File: config.mk
export PLATFORM = asap7
export DESIGN_NAME = frequency_sweep
export DESIGN_NICKNAME = d
export VERILOG_FILES = /design/src/rtl/frequency_sweep.sv
export SDC_FILE = /design/constraint.sdc
export NUM_CORES = 1
export LEC_CHECK = 0
export BUFFER_PORTS_ARGS = -buffer_cell BUFx2_ASAP7_75t_R
export CAP_MARGIN = 20
export CORE_MARGIN = 1.2
export CORE_UTILIZATION = 35
export CORNER = BC
export CTS_BUF_LIST = BUFx8_ASAP7_75t_R
export DETAILED_ROUTE_END_ITERATION = 16
export GPL_ROUTABILITY_DRIVEN = 0
export PLACE_DENSITY = 0.6
export SYNTH_ARGS = -nofsm -noshare
export SYNTH_HDL_FRONTEND = slang
export SYNTH_SLANG_ARGS = --single-unit
File: constraint.sdc
# times in ps, capacitances in fF
create_clock -name ipClk -period 1140 [get_ports ipClk]
set_input_delay 57 -clock ipClk [delete_from_list [all_inputs] [get_ports ipClk]]
set_output_delay 57 -clock ipClk [all_outputs]
set_load 0.5 [all_outputs]
File: src/rtl/frequency_sweep.sv
// frequency_sweep: stepped chirp controller producing the phase-increment word for the NCO.
module frequency_sweep #(
    parameter int WIDTH       = 32,
    parameter int DWELL_WIDTH = 16
) (
    input  logic                   ipClk,
    input  logic                   ipnReset,
    input  logic                   ipStart,
    input  logic                   ipAbort,
    input  logic [WIDTH-1:0]       ipStartFreq,
    input  logic [WIDTH-1:0]       ipStopFreq,
    input  logic [WIDTH-1:0]       ipStep,
    input  logic [DWELL_WIDTH-1:0] ipDwell,
    input  logic [1:0]             ipMode,
    output logic [WIDTH-1:0]       opFrequency,
    output logic                   opBusy,
    output logic                   opDone,
    output logic                   opWrap
);
    typedef enum logic {Idle, Dwell} stateT;

    stateT                  state;
    logic [WIDTH-1:0]       startFreq;
    logic [WIDTH-1:0]       stopFreq;
    logic [WIDTH-1:0]       stepSize;
    logic [DWELL_WIDTH-1:0] dwell;
    logic [DWELL_WIDTH-1:0] dwellCount;
    logic [1:0]             mode;
    logic                   dirUp;
    logic                   toStop;

    function automatic logic [WIDTH-1:0] stepToward(input logic [WIDTH-1:0] cur, tgt, step, input logic up);
        logic [WIDTH:0] sum;
        logic [WIDTH:0] diff;
        sum  = {1'b0, cur} + {1'b0, step};
        diff = {1'b0, cur} - {1'b0, step};
        if (up)
            return (sum >= {1'b0, tgt}) ? tgt : sum[WIDTH-1:0];
        return (diff[WIDTH] || diff[WIDTH-1:0] <= tgt) ? tgt : diff[WIDTH-1:0];
    endfunction

    logic             startUp;
    logic [WIDTH-1:0] span;
    logic [WIDTH-1:0] target;
    logic [WIDTH-1:0] turnTarget;
    logic             movingUp;
    logic [WIDTH-1:0] nextStep;
    logic [WIDTH-1:0] turnStep;

    // toStop tracks which endpoint is the current leg's goal; movingUp is the resulting direction
    always_comb begin
        startUp    = ipStopFreq >= ipStartFreq;
        span       = startUp ? ipStopFreq - ipStartFreq : ipStartFreq - ipStopFreq;
        target     = toStop ? stopFreq : startFreq;
        turnTarget = toStop ? startFreq : stopFreq;
        movingUp   = toStop ? dirUp : !dirUp;
        nextStep   = stepToward(opFrequency, target, stepSize, movingUp);
        turnStep   = stepToward(opFrequency, turnTarget, stepSize, !movingUp);
    end

    always_ff @(posedge ipClk or negedge ipnReset) begin
        if (!ipnReset) begin
            state       <= Idle;
            startFreq   <= '0;
            stopFreq    <= '0;
            stepSize    <= '0;
            dwell       <= '0;
            dwellCount  <= '0;
            mode        <= '0;
            dirUp       <= 1'b1;
            toStop      <= 1'b1;
            opFrequency <= '0;
            opBusy      <= 1'b0;
            opDone      <= 1'b0;
            opWrap      <= 1'b0;
        end else begin
            opDone <= 1'b0;
            opWrap <= 1'b0;
            if (ipAbort) begin
                state  <= Idle;
                opBusy <= 1'b0;
            end else if (state == Idle) begin
                if (ipStart) begin
                    startFreq   <= ipStartFreq;
                    stopFreq    <= ipStopFreq;
                    stepSize    <= (ipStep == '0) ? span : ipStep;
                    dwell       <= ipDwell;
                    mode        <= ipMode;
                    dirUp       <= startUp;
                    toStop      <= 1'b1;
                    dwellCount  <= '0;
                    opFrequency <= ipStartFreq;
                    opBusy      <= 1'b1;
                    state       <= Dwell;
                end
            end else if (dwellCount != dwell) begin
                dwellCount <= dwellCount + 1'b1;
            end else begin
                dwellCount <= '0;
                if (opFrequency != target) begin
                    opFrequency <= nextStep;
                end else if (mode == 2'd1) begin
                    opFrequency <= startFreq;
                    opWrap      <= 1'b1;
                end else if (mode == 2'd2) begin
                    opFrequency <= turnStep;
                    toStop      <= !toStop;
                    opWrap      <= 1'b1;
                end else begin
                    opDone <= 1'b1;
                    opBusy <= 1'b0;
                    state  <= Idle;
                end
            end
        end
    end
endmodule
==> results of run 1 <==
cells in the final DEF, fill, tap and decap left out, drive strengths merged, types with 133 or more instances in the layout:
cell type and n:
OA21 182, INV 231, AO21 338, BUF 180, NAND2 219, AND2 292
AND3 152, DFFASRHQN 168, NOR2 136, MAJ 133, TIEHI 168, XNOR2 219
cell type report:
cell class,count,share of cell area
clock inverter,14,0.00737
tap,306,0.0220
tie,168,0.0181
clock buffer,18,0.00777
sequential,168,0.157
timing repair buffer,162,0.0298
multi-input combinational,2686,0.733
inverter,224,0.0244
stage by stage:
stage	setup WS, ps	utilization	hold WS, ps
finish	361	0.370	12.0
global route	352	0.370	6.91
CTS	399	0.370	7.75
detailed placement	403	0.364	49.1
global placement	406	0.364	49.1
floorplan	645	-	31.2
power groups by stage:
| stage | combinational (mW) | sequential [mW] | clock [mW] |
|---|---|---|---|
| 5_1_grt | 3.29 | 0.369 | 0.200 |
| 6_report | 3.23 | 0.366 | 0.192 |
| 4_1_cts | 3.16 | 0.363 | 0.192 |
| 3_5_place_dp | 3.15 | 0.368 | 0 |
| 3_3_place_gp | 3.15 | 0.367 | 0 |
| 2_1_floorplan | 2.87 | 0.295 | 0 |
worst max-delay path, delay by kind of cell, from the launching register on:
kind,cells,cell delay [ps]
AOI/OAI and AO/OA,7,207
DFF,1,118
and+or+nand+nor,7,269
buffers and inverters,1,118
cell families (layout without fill, tap and decap cells):
kind of cell / count (synthesis) / in the layout / synth area share
simple gates: 1233 / 1233 / 0.293
buf+inv: 449 / 418 / 0.0716
compound gates: 1034 / 1034 / 0.308
flops: 168 / 168 / 0.164
fa+ha+maj: 135 / 135 / 0.0459
xor+xnor: 284 / 284 / 0.117
other cells: 1 / 168 / 0.000112
state kept, by name, indices dropped and copies added (netlist names):
name and flops:
opWrap 1, opFrequency 32, stepSize 32, stopFreq 32, state 1, opBusy 1
mode 2, dwellCount 16, startFreq 32, dwell 16, toStop 1, dirUp 1
opDone 1
routing by layer:
metal	track usage	vias to the layer above	part of all wire
M1	-	11900	-
M2	0.294	19200	0.37
M3	0.239	3120	0.46
M4	0.0463	238	0.15
M5	0.0140	6	0.016
M6	0	2	0.00022
M7	0	-	0.000074
synth_stat cells (2+ instances only):
cell         count  area [um^2]
AND2x2         292         25.5
AND3x1         152         13.3
AND4x1          58         5.92
AND5x1          15         1.75
AO211x2         16         3.73
AO21x1         338         29.6
AO221x1         66         9.62
AO22x1          39         5.12
AO31x2           9         2.10
AO32x1          56         6.53
AOI211x1        23         4.02
AOI21x1         66         7.70
AOI221x1        12         2.45
AOI22x1         11         1.60
BUFx2          178         13.0
BUFx3           30         2.62
BUFx4f           5        0.583
BUFx6f          12         1.75
DFFASRHQNx1    168         63.7
FAx1             2        0.408
INVx1          217         9.49
INVx2            7        0.408
MAJx2          133         17.5
NAND2x1        217         19.0
NAND2x2          2        0.292
NAND3x1         26         4.17
NOR2x1         136         11.9
NOR3x1          16         2.57
OA211x2         92         10.7
OA21x2         182         18.6
OA221x2          6         1.40
OA222x2          4        0.700
OA22x2          19         2.77
OA31x2          14         3.06
OA33x2           4        0.583
OAI21x1         63         7.35
OAI22x1         13         1.90
OR2x2          111         9.71
OR3x1          109         9.54
OR4x1           76         7.76
OR5x1           23         2.68
XNOR2x1         10         1.75
XNOR2x2        209         33.5
XOR2x2          65         10.4
final timing paths:
check	start	end	slack, ps	cells after the start
setup reg to reg	toStop$_DFFE_PN1P_	opFrequency[21]$_DFFE_PN0P_	361	15
hold / removal	ipDwell[12]	dwell[12]$_DFFE_PN0P_	12	2
hold reg to reg	stopFreq[7]$_DFFE_PN0P_	stopFreq[7]$_DFFE_PN0P_	51	2
min in group asynchronous	ipnReset	dwellCount[9]$_DFFE_PN0P_	23	1
setup / recovery	toStop$_DFFE_PN1P_	opFrequency[21]$_DFFE_PN0P_	361	15
max in group asynchronous	ipnReset	opFrequency[24]$_DFFE_PN0P_	950	2
==> flow_metrics.tcl, run 1 <==
set metrics [dict create \
    worst_slew_pin_slew_ps 281 \
    powerDensity_mw_per_mm2 9340 \
    crit_path_start_kind "flip-flop" \
    cts_resized 0 \
    finalCritPeriodShare 0.683 \
    maxSlewHeadroom 0.121 \
    yosysUniqueCellTypes 46 \
    postCtsSetupBuffers 0 \
    max_stage_delay_ps 123 \
    slew_viol_final 0 \
    cts_tree "built" \
    clock-sinks 168 \
    switchingPower_mw 1.94 \
    portBuffers 152 \
    antenna_left 0 \
    drtIter0Drc 932 \
    cp_max_fo 49 \
    clock_skew_ps 8.63 \
    syn2layout_area_growth_pct 4.27 \
    hold_viol 0 \
    ctsRootBufferMaster "BUFx8" \
    cts_buffer_depth 2 \
    wl_m2_um 5020 \
    hp-class "input pin to flip-flop" \
    yosysSeqAreaShare 0.164 \
    cpMostUsedCell "NOR3x1" \
    fin_setup_tns_ps 0 \
    switching_share 0.512 \
    numCtsBuffers 17 \
    p_seq_frac 0.097 \
    p_leak_nw 253 \
    p_total_mw 3.79 \
    p_int_mw 1.85 \
    overflow 0 \
    fin_cells 3746 \
    route.m4.wl_um 1990 \
    ys_ff_latch 168 \
    syn_inst 3304 \
    critPathArrivalTime_ps 829 \
    seq_area_um2 63.7 \
    final_area_um2 406 \
    drc 0 \
    place_area_um2 399 \
    final_nets 3547 \
    combPwrFrac 0.853 \
    cp_slowest_cell "NAND2x1" \
    end_kind "flip-flop" \
    worstSetupPathType "flip-flop to flip-flop" \
    wire_per_inst_um 3.61 \
    cts_hold_repair.buffers 0 \
    vias 34500 \
    drive_gt1_frac 0.396 \
    fin_crit_ps 779 \
    cp_cell_sequence "INVx2 -> AOI21x1 -> NAND2x1 -> AOI211x1 -> OA211x2 -> AO21x1 -> NOR3x1 -> AOI211x1 -> NAND3x1 -> NOR3x1 -> AO221x1 -> NAND2x1 -> NOR3x1 -> OR5x1 -> AO221x1" \
    yosysWarnings 1 \
    clkPwrFrac 0.051 \
    hpwlAfterDp_um 10800 \
    initial_core_util 0.355 \
    multi_input_area_um2 297 \
    maxCapViolCount 0 \
    asyncSetResetFlopFracSynth 1.00 \
    rsz0062_at_grt "no" \
    h-tree-depth 4 \
    core-area_mm2 0.00110 \
    totalWireLength_um 13500 \
    netlist_area_um2 389 \
    crit_required_ps 1190 \
    setup_violations 0 \
    place_inst 3714 \
    max_freq_mhz 1280 \
    fillerInstances 5639 \
    ir_worst_vdd_uv 3030 \
    die_w_um 35.7 \
    antenna_cells 0 \
    placement_rows 122 \
    avgViaCountPerCell 9.22 \
    ys.flop_type "DFFASRHQNx1" \
    clkSlewWorstSetupHoldPaths_ps 16 \
    dieArea_mm2 0.00128 \
    wl_m3_um 6280 \
    dr.pass1.iters 7 \
    grt_pass1_wl_um 18700 \
    grt_max_degree 94 \
    synth.avg_cell_area_um2 0.118 \
    status "finished, final reports clean" \
    grt_pass1_vias 28200 \
    gr-usage-all-layers 0.122 \
    num_io_pins 153 \
    die_height_um 35.7 \
    clk_latency_ps 61 \
]
Note: power is estimated with default switching activity, not from simulation.
==> inputs of run 2 (changes only) <==
--- a/config.mk
+++ b/config.mk
@@ -13,7 +13,7 @@
 export CTS_BUF_LIST = BUFx8_ASAP7_75t_R
 export DETAILED_ROUTE_END_ITERATION = 16
 export GPL_ROUTABILITY_DRIVEN = 0
-export PLACE_DENSITY = 0.6
+export PLACE_DENSITY = 0.62
 export SYNTH_ARGS = -nofsm -noshare
 export SYNTH_HDL_FRONTEND = slang
 export SYNTH_SLANG_ARGS = --single-unit
==> constraint.sdc (replaced) <==
# times in ps, capacitances in fF
create_clock -name ipClk -period 640 [get_ports ipClk]
set_input_delay 32 -clock ipClk [delete_from_list [all_inputs] [get_ports ipClk]]
set_output_delay 32 -clock ipClk [all_outputs]
set_load 0.5 [all_outputs]
==> run 2 against run 1 <==
Against the previous run: clock-buffer cell count decreased by 1; worst setup slack got worse by 310 ps; final cell count increased by 3.3%; largest cell class unchanged.
==> flow_metrics.tcl, run 2 (synthesis gave the netlist of run 1 again) <==
set metrics [dict create \
    switching_share 0.510 \
    end_kind "flip-flop" \
    max_freq_mhz 1710 \
    p_seq_frac 0.092 \
    overflow 0 \
    die_height_um 35.7 \
    clkPwrFrac 0.051 \
    p_leak_nw 260 \
    maxCapViolCount 0 \
    clkSlewWorstSetupHoldPaths_ps 18 \
    wl_m2_um 4790 \
    num_io_pins 153 \
    ctsRootBufferMaster "BUFx8" \
    avgViaCountPerCell 9.01 \
    numCtsBuffers 17 \
    gr-usage-all-layers 0.121 \
    reg2reg_from "opFrequency[6]$_DFFE_PN0P_" \
    grt_pass1_wl_um 18700 \
    hpwlAfterDp_um 10800 \
    final_nets 3672 \
    totalWireLength_um 13400 \
    route.m4.wl_um 2110 \
    h-tree-depth 4 \
    dr.pass1.iters 6 \
    initial_core_util 0.355 \
    ir_worst_vdd_uv 6170 \
    antenna_cells 0 \
    cp_cell_sequence "XNOR2x1 -> AND2x2 -> AO32x1 -> NOR2x1 -> OAI21x1 -> AO21x1 -> XNOR2x2 -> XNOR2x2 -> AND5x1 -> OA211x2 -> OR4x1 -> BUFx3 -> NAND3x1 -> OA21x2 -> AO32x1 -> AO221x1" \
    wire_per_inst_um 3.45 \
    dieArea_mm2 0.00128 \
    worst_slew_pin_slew_ps 217 \
    cts_resized 0 \
    cp_slowest_cell "DFFASRHQNx1" \
    dpl_worst_slack_ps 72.4 \
    max_stage_delay_ps 70 \
    drive_gt1_frac 0.417 \
    grt_max_degree 105 \
    portBuffers 152 \
    syn2layout_area_growth_pct 6.94 \
    maxSlewHeadroom 0.322 \
    setup_ws_ps 54.5 \
    fin_cells 3871 \
    fin_crit_ps 586 \
    hold_viol 0 \
    antenna_left 0 \
    ff2ff_path_depth 16 \
    clock_skew_ps 5.07 \
    p_int_mw 3.31 \
    vias 34900 \
    fillerInstances 5466 \
    slew_viol_final 0 \
    fin_setup_tns_ps 0 \
    layout_commonest_cell "AO21x1" \
    place_inst 3746 \
    cts_tree "built" \
    status "finished, final reports clean" \
    crit_required_ps 680 \
    crit_start "opFrequency[6]$_DFFE_PN0P_" \
    grt_pass1_vias 29100 \
    clock-sinks 168 \
    wl_m3_um 6100 \
    clk_latency_ps 57 \
    core-area_mm2 0.00110 \
    worstSetupPathType "flip-flop to flip-flop" \
    setup_violations 0 \
    placement_rows 122 \
    powerDensity_mw_per_mm2 16200 \
    ff2ff_setup_slack_ps 54 \
    switchingPower_mw 3.44 \
    rsz0062_at_grt "no" \
    cp_max_fo 29 \
    critPathArrivalTime_ps 626 \
    drtIter0Drc 1006 \
    drc 0 \
    crit_path_start_kind "flip-flop" \
    hp-class "input pin to flip-flop" \
    cp-endpoint "opFrequency[3]$_DFFE_PN0P_" \
    layout_common_cells "AO21x1 (338), AND2x2 (292), BUFx2 (243)" \
    die_w_um 35.7 \
    rr_endpoint "opFrequency[3]$_DFFE_PN0P_" \
    finalCritPeriodShare 0.915 \
    combPwrFrac 0.857 \
    cts_buffer_depth 2 \
]
run 2: cell count changes in the layout (fill, tap and decap cells not counted), sizes merged:
| cell | delta |
|---|---|
| INV | -1 |
| BUF | +124 |
| CKINVDC | +2 |
run 2: what timing repair did:
| item | CTS | global route |
|---|---|---|
| hold endpoints to repair | 96 | 2 |
| setup buffers | 0 | 0 |
| hold buffers | 90 | 2 |
run 2: critical path: cells and delay by family (launching register included):
kind / cells / cell delay (ps)
DFF: 1 / 70
and+or+nand+nor: 5 / 141
xor gates and xnor gates: 3 / 111
buffers and inverters: 1 / 33
AOI/OAI and AO/OA: 7 / 182
run 2: how the worst min path moves through the flow:
stage	startpoint	end	slack [ps]	depth (start not counted)
floorplan	ipnReset	dirUp$_DFFE_PN1P_	6	0
global placement	ipnReset	dwellCount[9]$_DFFE_PN0P_	44	1
detailed placement	ipnReset	dwellCount[9]$_DFFE_PN0P_	45	1
CTS	ipStep[27]	stepSize[27]$_DFFE_PN0P_	0.05	3
global route	ipStep[29]	stepSize[29]$_DFFE_PN0P_	0.3	3
finish	ipStep[28]	stepSize[28]$_DFFE_PN0P_	5	3
run 2: layout make-up:
type	count	area, um^2	share of cell area
inverter	224	9.91	0.0238
clock inverter	15	3.54	0.00852
sequential	168	63.7	0.153
clock buffer	17	2.97	0.00715
multi-input combinational	2686	297	0.715
timing repair buffer	287	22.1	0.0531
tap	306	8.92	0.0215
tie	168	7.35	0.0177
run 2: per-stage QoR:
step / power [mW] / area [um^2] / hold WS, ps / utilization
6_report: 6.75 / 416 / 5.47 / 0.380
5_1_grt: 6.89 / 416 / 0.317 / 0.380
4_1_cts: 6.63 / 415 / 0.0498 / 0.379
3_5_place_dp: 6.26 / 402 / 44.8 / 0.367
3_3_place_gp: 6.27 / 402 / 44.4 / 0.367
2_1_floorplan: 5.64 / 396 / 6.21 / -
run 2: power by group through the flow:
| stage | logic [mW] | registers (mW) | clock network (mW) |
|---|---|---|---|
| floorplan | 5.12 | 0.526 | 0 |
| global placement | 5.65 | 0.623 | 0 |
| detailed placement | 5.64 | 0.624 | 0 |
| CTS | 5.67 | 0.615 | 0.345 |
| global route | 5.91 | 0.625 | 0.358 |
| finish | 5.79 | 0.619 | 0.343 |
run 2: routing by layer:
layer	GRT usage	vias to the layer above
M3	0.232	3114
M6	0	2
M7	0	-
M1	-	12200
M4	0.0527	276
M2	0.285	19300
M5	0.0228	14
==> inputs of run 3 (changes only) <==
--- a/config.mk
+++ b/config.mk
@@ -14,6 +14,7 @@
 export DETAILED_ROUTE_END_ITERATION = 16
 export GPL_ROUTABILITY_DRIVEN = 0
 export PLACE_DENSITY = 0.62
+export RECOVER_POWER = 100
 export SYNTH_ARGS = -nofsm -noshare
 export SYNTH_HDL_FRONTEND = slang
 export SYNTH_SLANG_ARGS = --single-unit
==> run 3 against run 2 <==
Against the previous run: final cell count unchanged; critical endpoint is now opFrequency[5]$_DFFE_PN0P_; largest power group unchanged; critical path depth unchanged; worst setup slack worse by 14 ps; non-clock buffer count stayed put.
==> flow_metrics.tcl, run 3 (synthesis gave the netlist of run 1 again) <==
set metrics [dict create \
    grtUsagem4 0.0527 \
    layout_commonest_cell "AO21x1" \
    fillerInstances 5474 \
    use_m3 0.232 \
    gr-usage-all-layers 0.121 \
    syn2layout_area_growth_pct 6.71 \
    fin_setup_tns_ps 0 \
    postCtsSetupBuffers 0 \
    status "finished, final reports clean" \
    totalWireLength_um 13400 \
    cp_cell_sequence "XNOR2x2 -> AND4x1 -> OA31x2 -> AO21x1 -> AO221x1 -> AO21x1 -> XNOR2x2 -> XNOR2x2 -> AND5x1 -> OA211x2 -> OR4x1 -> BUFx2 -> NOR3x1 -> OR3x1 -> OA211x2 -> OAI22x1" \
    die_height_um 35.7 \
    utilization 0.379 \
    ir_worst_vdd_uv 6040 \
    multi_input_area_um2 297 \
    cts_buffer_depth 2 \
    antenna_cells 0 \
    worstHoldPathCells 3 \
    fin_crit_ps 599 \
    crit_path_start_kind "flip-flop" \
    antenna_left 0 \
    drive_gt1_frac 0.415 \
    finalCritPeriodShare 0.937 \
    fin_cells 3871 \
    final_nets 3672 \
    cpMostUsedCell "XNOR2x2" \
    hpwlAfterDp_um 10800 \
    min_to "stopFreq[7]$_DFFE_PN0P_" \
    drc 0 \
    maxCapViolCount 0 \
    critPathArrivalTime_ps 639 \
    cp_slowest_cell "DFFASRHQNx1" \
    worstSetupPathType "flip-flop to flip-flop" \
    use_m2 0.285 \
    seq_area_um2 63.7 \
    overflow 0 \
    num_io_pins 153 \
    grt_max_degree 105 \
    clk_latency_ps 57 \
    hp-class "input pin to flip-flop" \
    ff2ff_setup_slack_ps 41 \
    core-area_mm2 0.00110 \
    grt_pass1_vias 29100 \
    crit_required_ps 680 \
    drtIter0Drc 1049 \
    cp_max_fo 29 \
    layout_common_cells "AO21x1 (338), AND2x2 (292), BUFx2 (266)" \
    initial_core_util 0.355 \
    die_w_um 35.7 \
    cts_resized 0 \
    hold_viol 0 \
    h-tree-depth 4 \
    cts_tree "built" \
    ctsRootBufferMaster "BUFx8" \
    end_kind "flip-flop" \
    slew_viol_final 0 \
    rr_endpoint "opFrequency[5]$_DFFE_PN0P_" \
    powerDensity_mw_per_mm2 16300 \
    worst_slew_pin_slew_ps 310 \
    top_usage_layer "M2" \
    clkSlewWorstSetupHoldPaths_ps 18 \
    placement_rows 122 \
    clock-sinks 168 \
    max_stage_delay_ps 73 \
    max_freq_mhz 1670 \
    hp-start "ipStopFreq[7]" \
    ff2ff_path_depth 16 \
    p_total_mw 6.75 \
    vias 34900 \
    rsz0062_at_grt "no" \
    portBuffers 152 \
    maxSlewHeadroom 0.0327 \
    numCtsBuffers 17 \
    wire_per_inst_um 3.45 \
    dieArea_mm2 0.00128 \
    dr.pass1.iters 4 \
    reg2reg_from "opFrequency[21]$_DFFE_PN0P_" \
    clock_skew_ps 5.36 \
    place_inst 3746 \
    p_leak_nw 259 \
    setup_violations 0 \
    grt_pass1_wl_um 18700 \
    avgViaCountPerCell 9.01 \
]
run 3: cell types whose count changed in the layout (fill, tap and decap cells not counted):
cell and change:
BUFx4 -1, BUFx3 -18, NOR2x2 -1, BUFx2 +23, NOR2x1 +1, BUFx16f -1
BUFx6f -3, INVx1 +6, INVx2 -6
run 3: worst max path at each step:
| stage | from | endpoint | depth (start not counted) |
|---|---|---|---|
| 6_report | opFrequency[21]$_DFFE_PN0P_ | opFrequency[5]$_DFFE_PN0P_ | 16 |
| 3_5_place_dp | opFrequency[1]$_DFFE_PN0P_ | opFrequency[5]$_DFFE_PN0P_ | 17 |
| 4_1_cts | opFrequency[1]$_DFFE_PN0P_ | opFrequency[5]$_DFFE_PN0P_ | 17 |
| 2_1_floorplan | opFrequency[1]$_DFFE_PN0P_ | opFrequency[17]$_DFFE_PN0P_ | 19 |
| 3_3_place_gp | opFrequency[1]$_DFFE_PN0P_ | opFrequency[5]$_DFFE_PN0P_ | 17 |
| 5_1_grt | opFrequency[21]$_DFFE_PN0P_ | opFrequency[5]$_DFFE_PN0P_ | 16 |
run 3: per-stage QoR:
stage                     instance area [um^2]  setup WS, ps  hold WS, ps
final                                      415          40.5         5.52
after global routing                       415          42.2        0.317
after CTS                                  415          67.4       0.0498
after detailed placement                   402          72.4         44.8
after global placement                     402          77.9         44.4
after floorplan                            396           145         6.21
run 3: cell type report:
type	instances	area share
clock buffer	17	0.00717
clock inverter	15	0.00854
inverter	224	0.0237
multi-input combinational	2686	0.717
sequential	168	0.153
tap	306	0.0215
tie	168	0.0177
timing repair buffer	287	0.0514
run 3: what timing repair did:
item                                    CTS  global route
endpoints found under the setup margin    0             0
endpoints found under the hold margin    96             2
hold buffers                             90             2
run 3: where the power goes:
part	internal [mW]	switching (mW)
registers	0.447	0.172
clock network	0.143	0.199
logic	2.72	3.07
run 3: worst max-delay path: cells and delay by family (launching register included):
family                    cells  cell delay (ps)
DFF                           1               73
and+or+nand+nor               5              152
buffers and inverters         1               50
xor gates and xnor gates      3              108
AOI/OAI and AO/OA             7              163
run 3: layer usage:
metal	part of all wire	wire, um
M7	0	0
M6	0.00015	2
M5	0.027	358
M4	0.16	2110
M3	0.46	6100
M2	0.36	4810
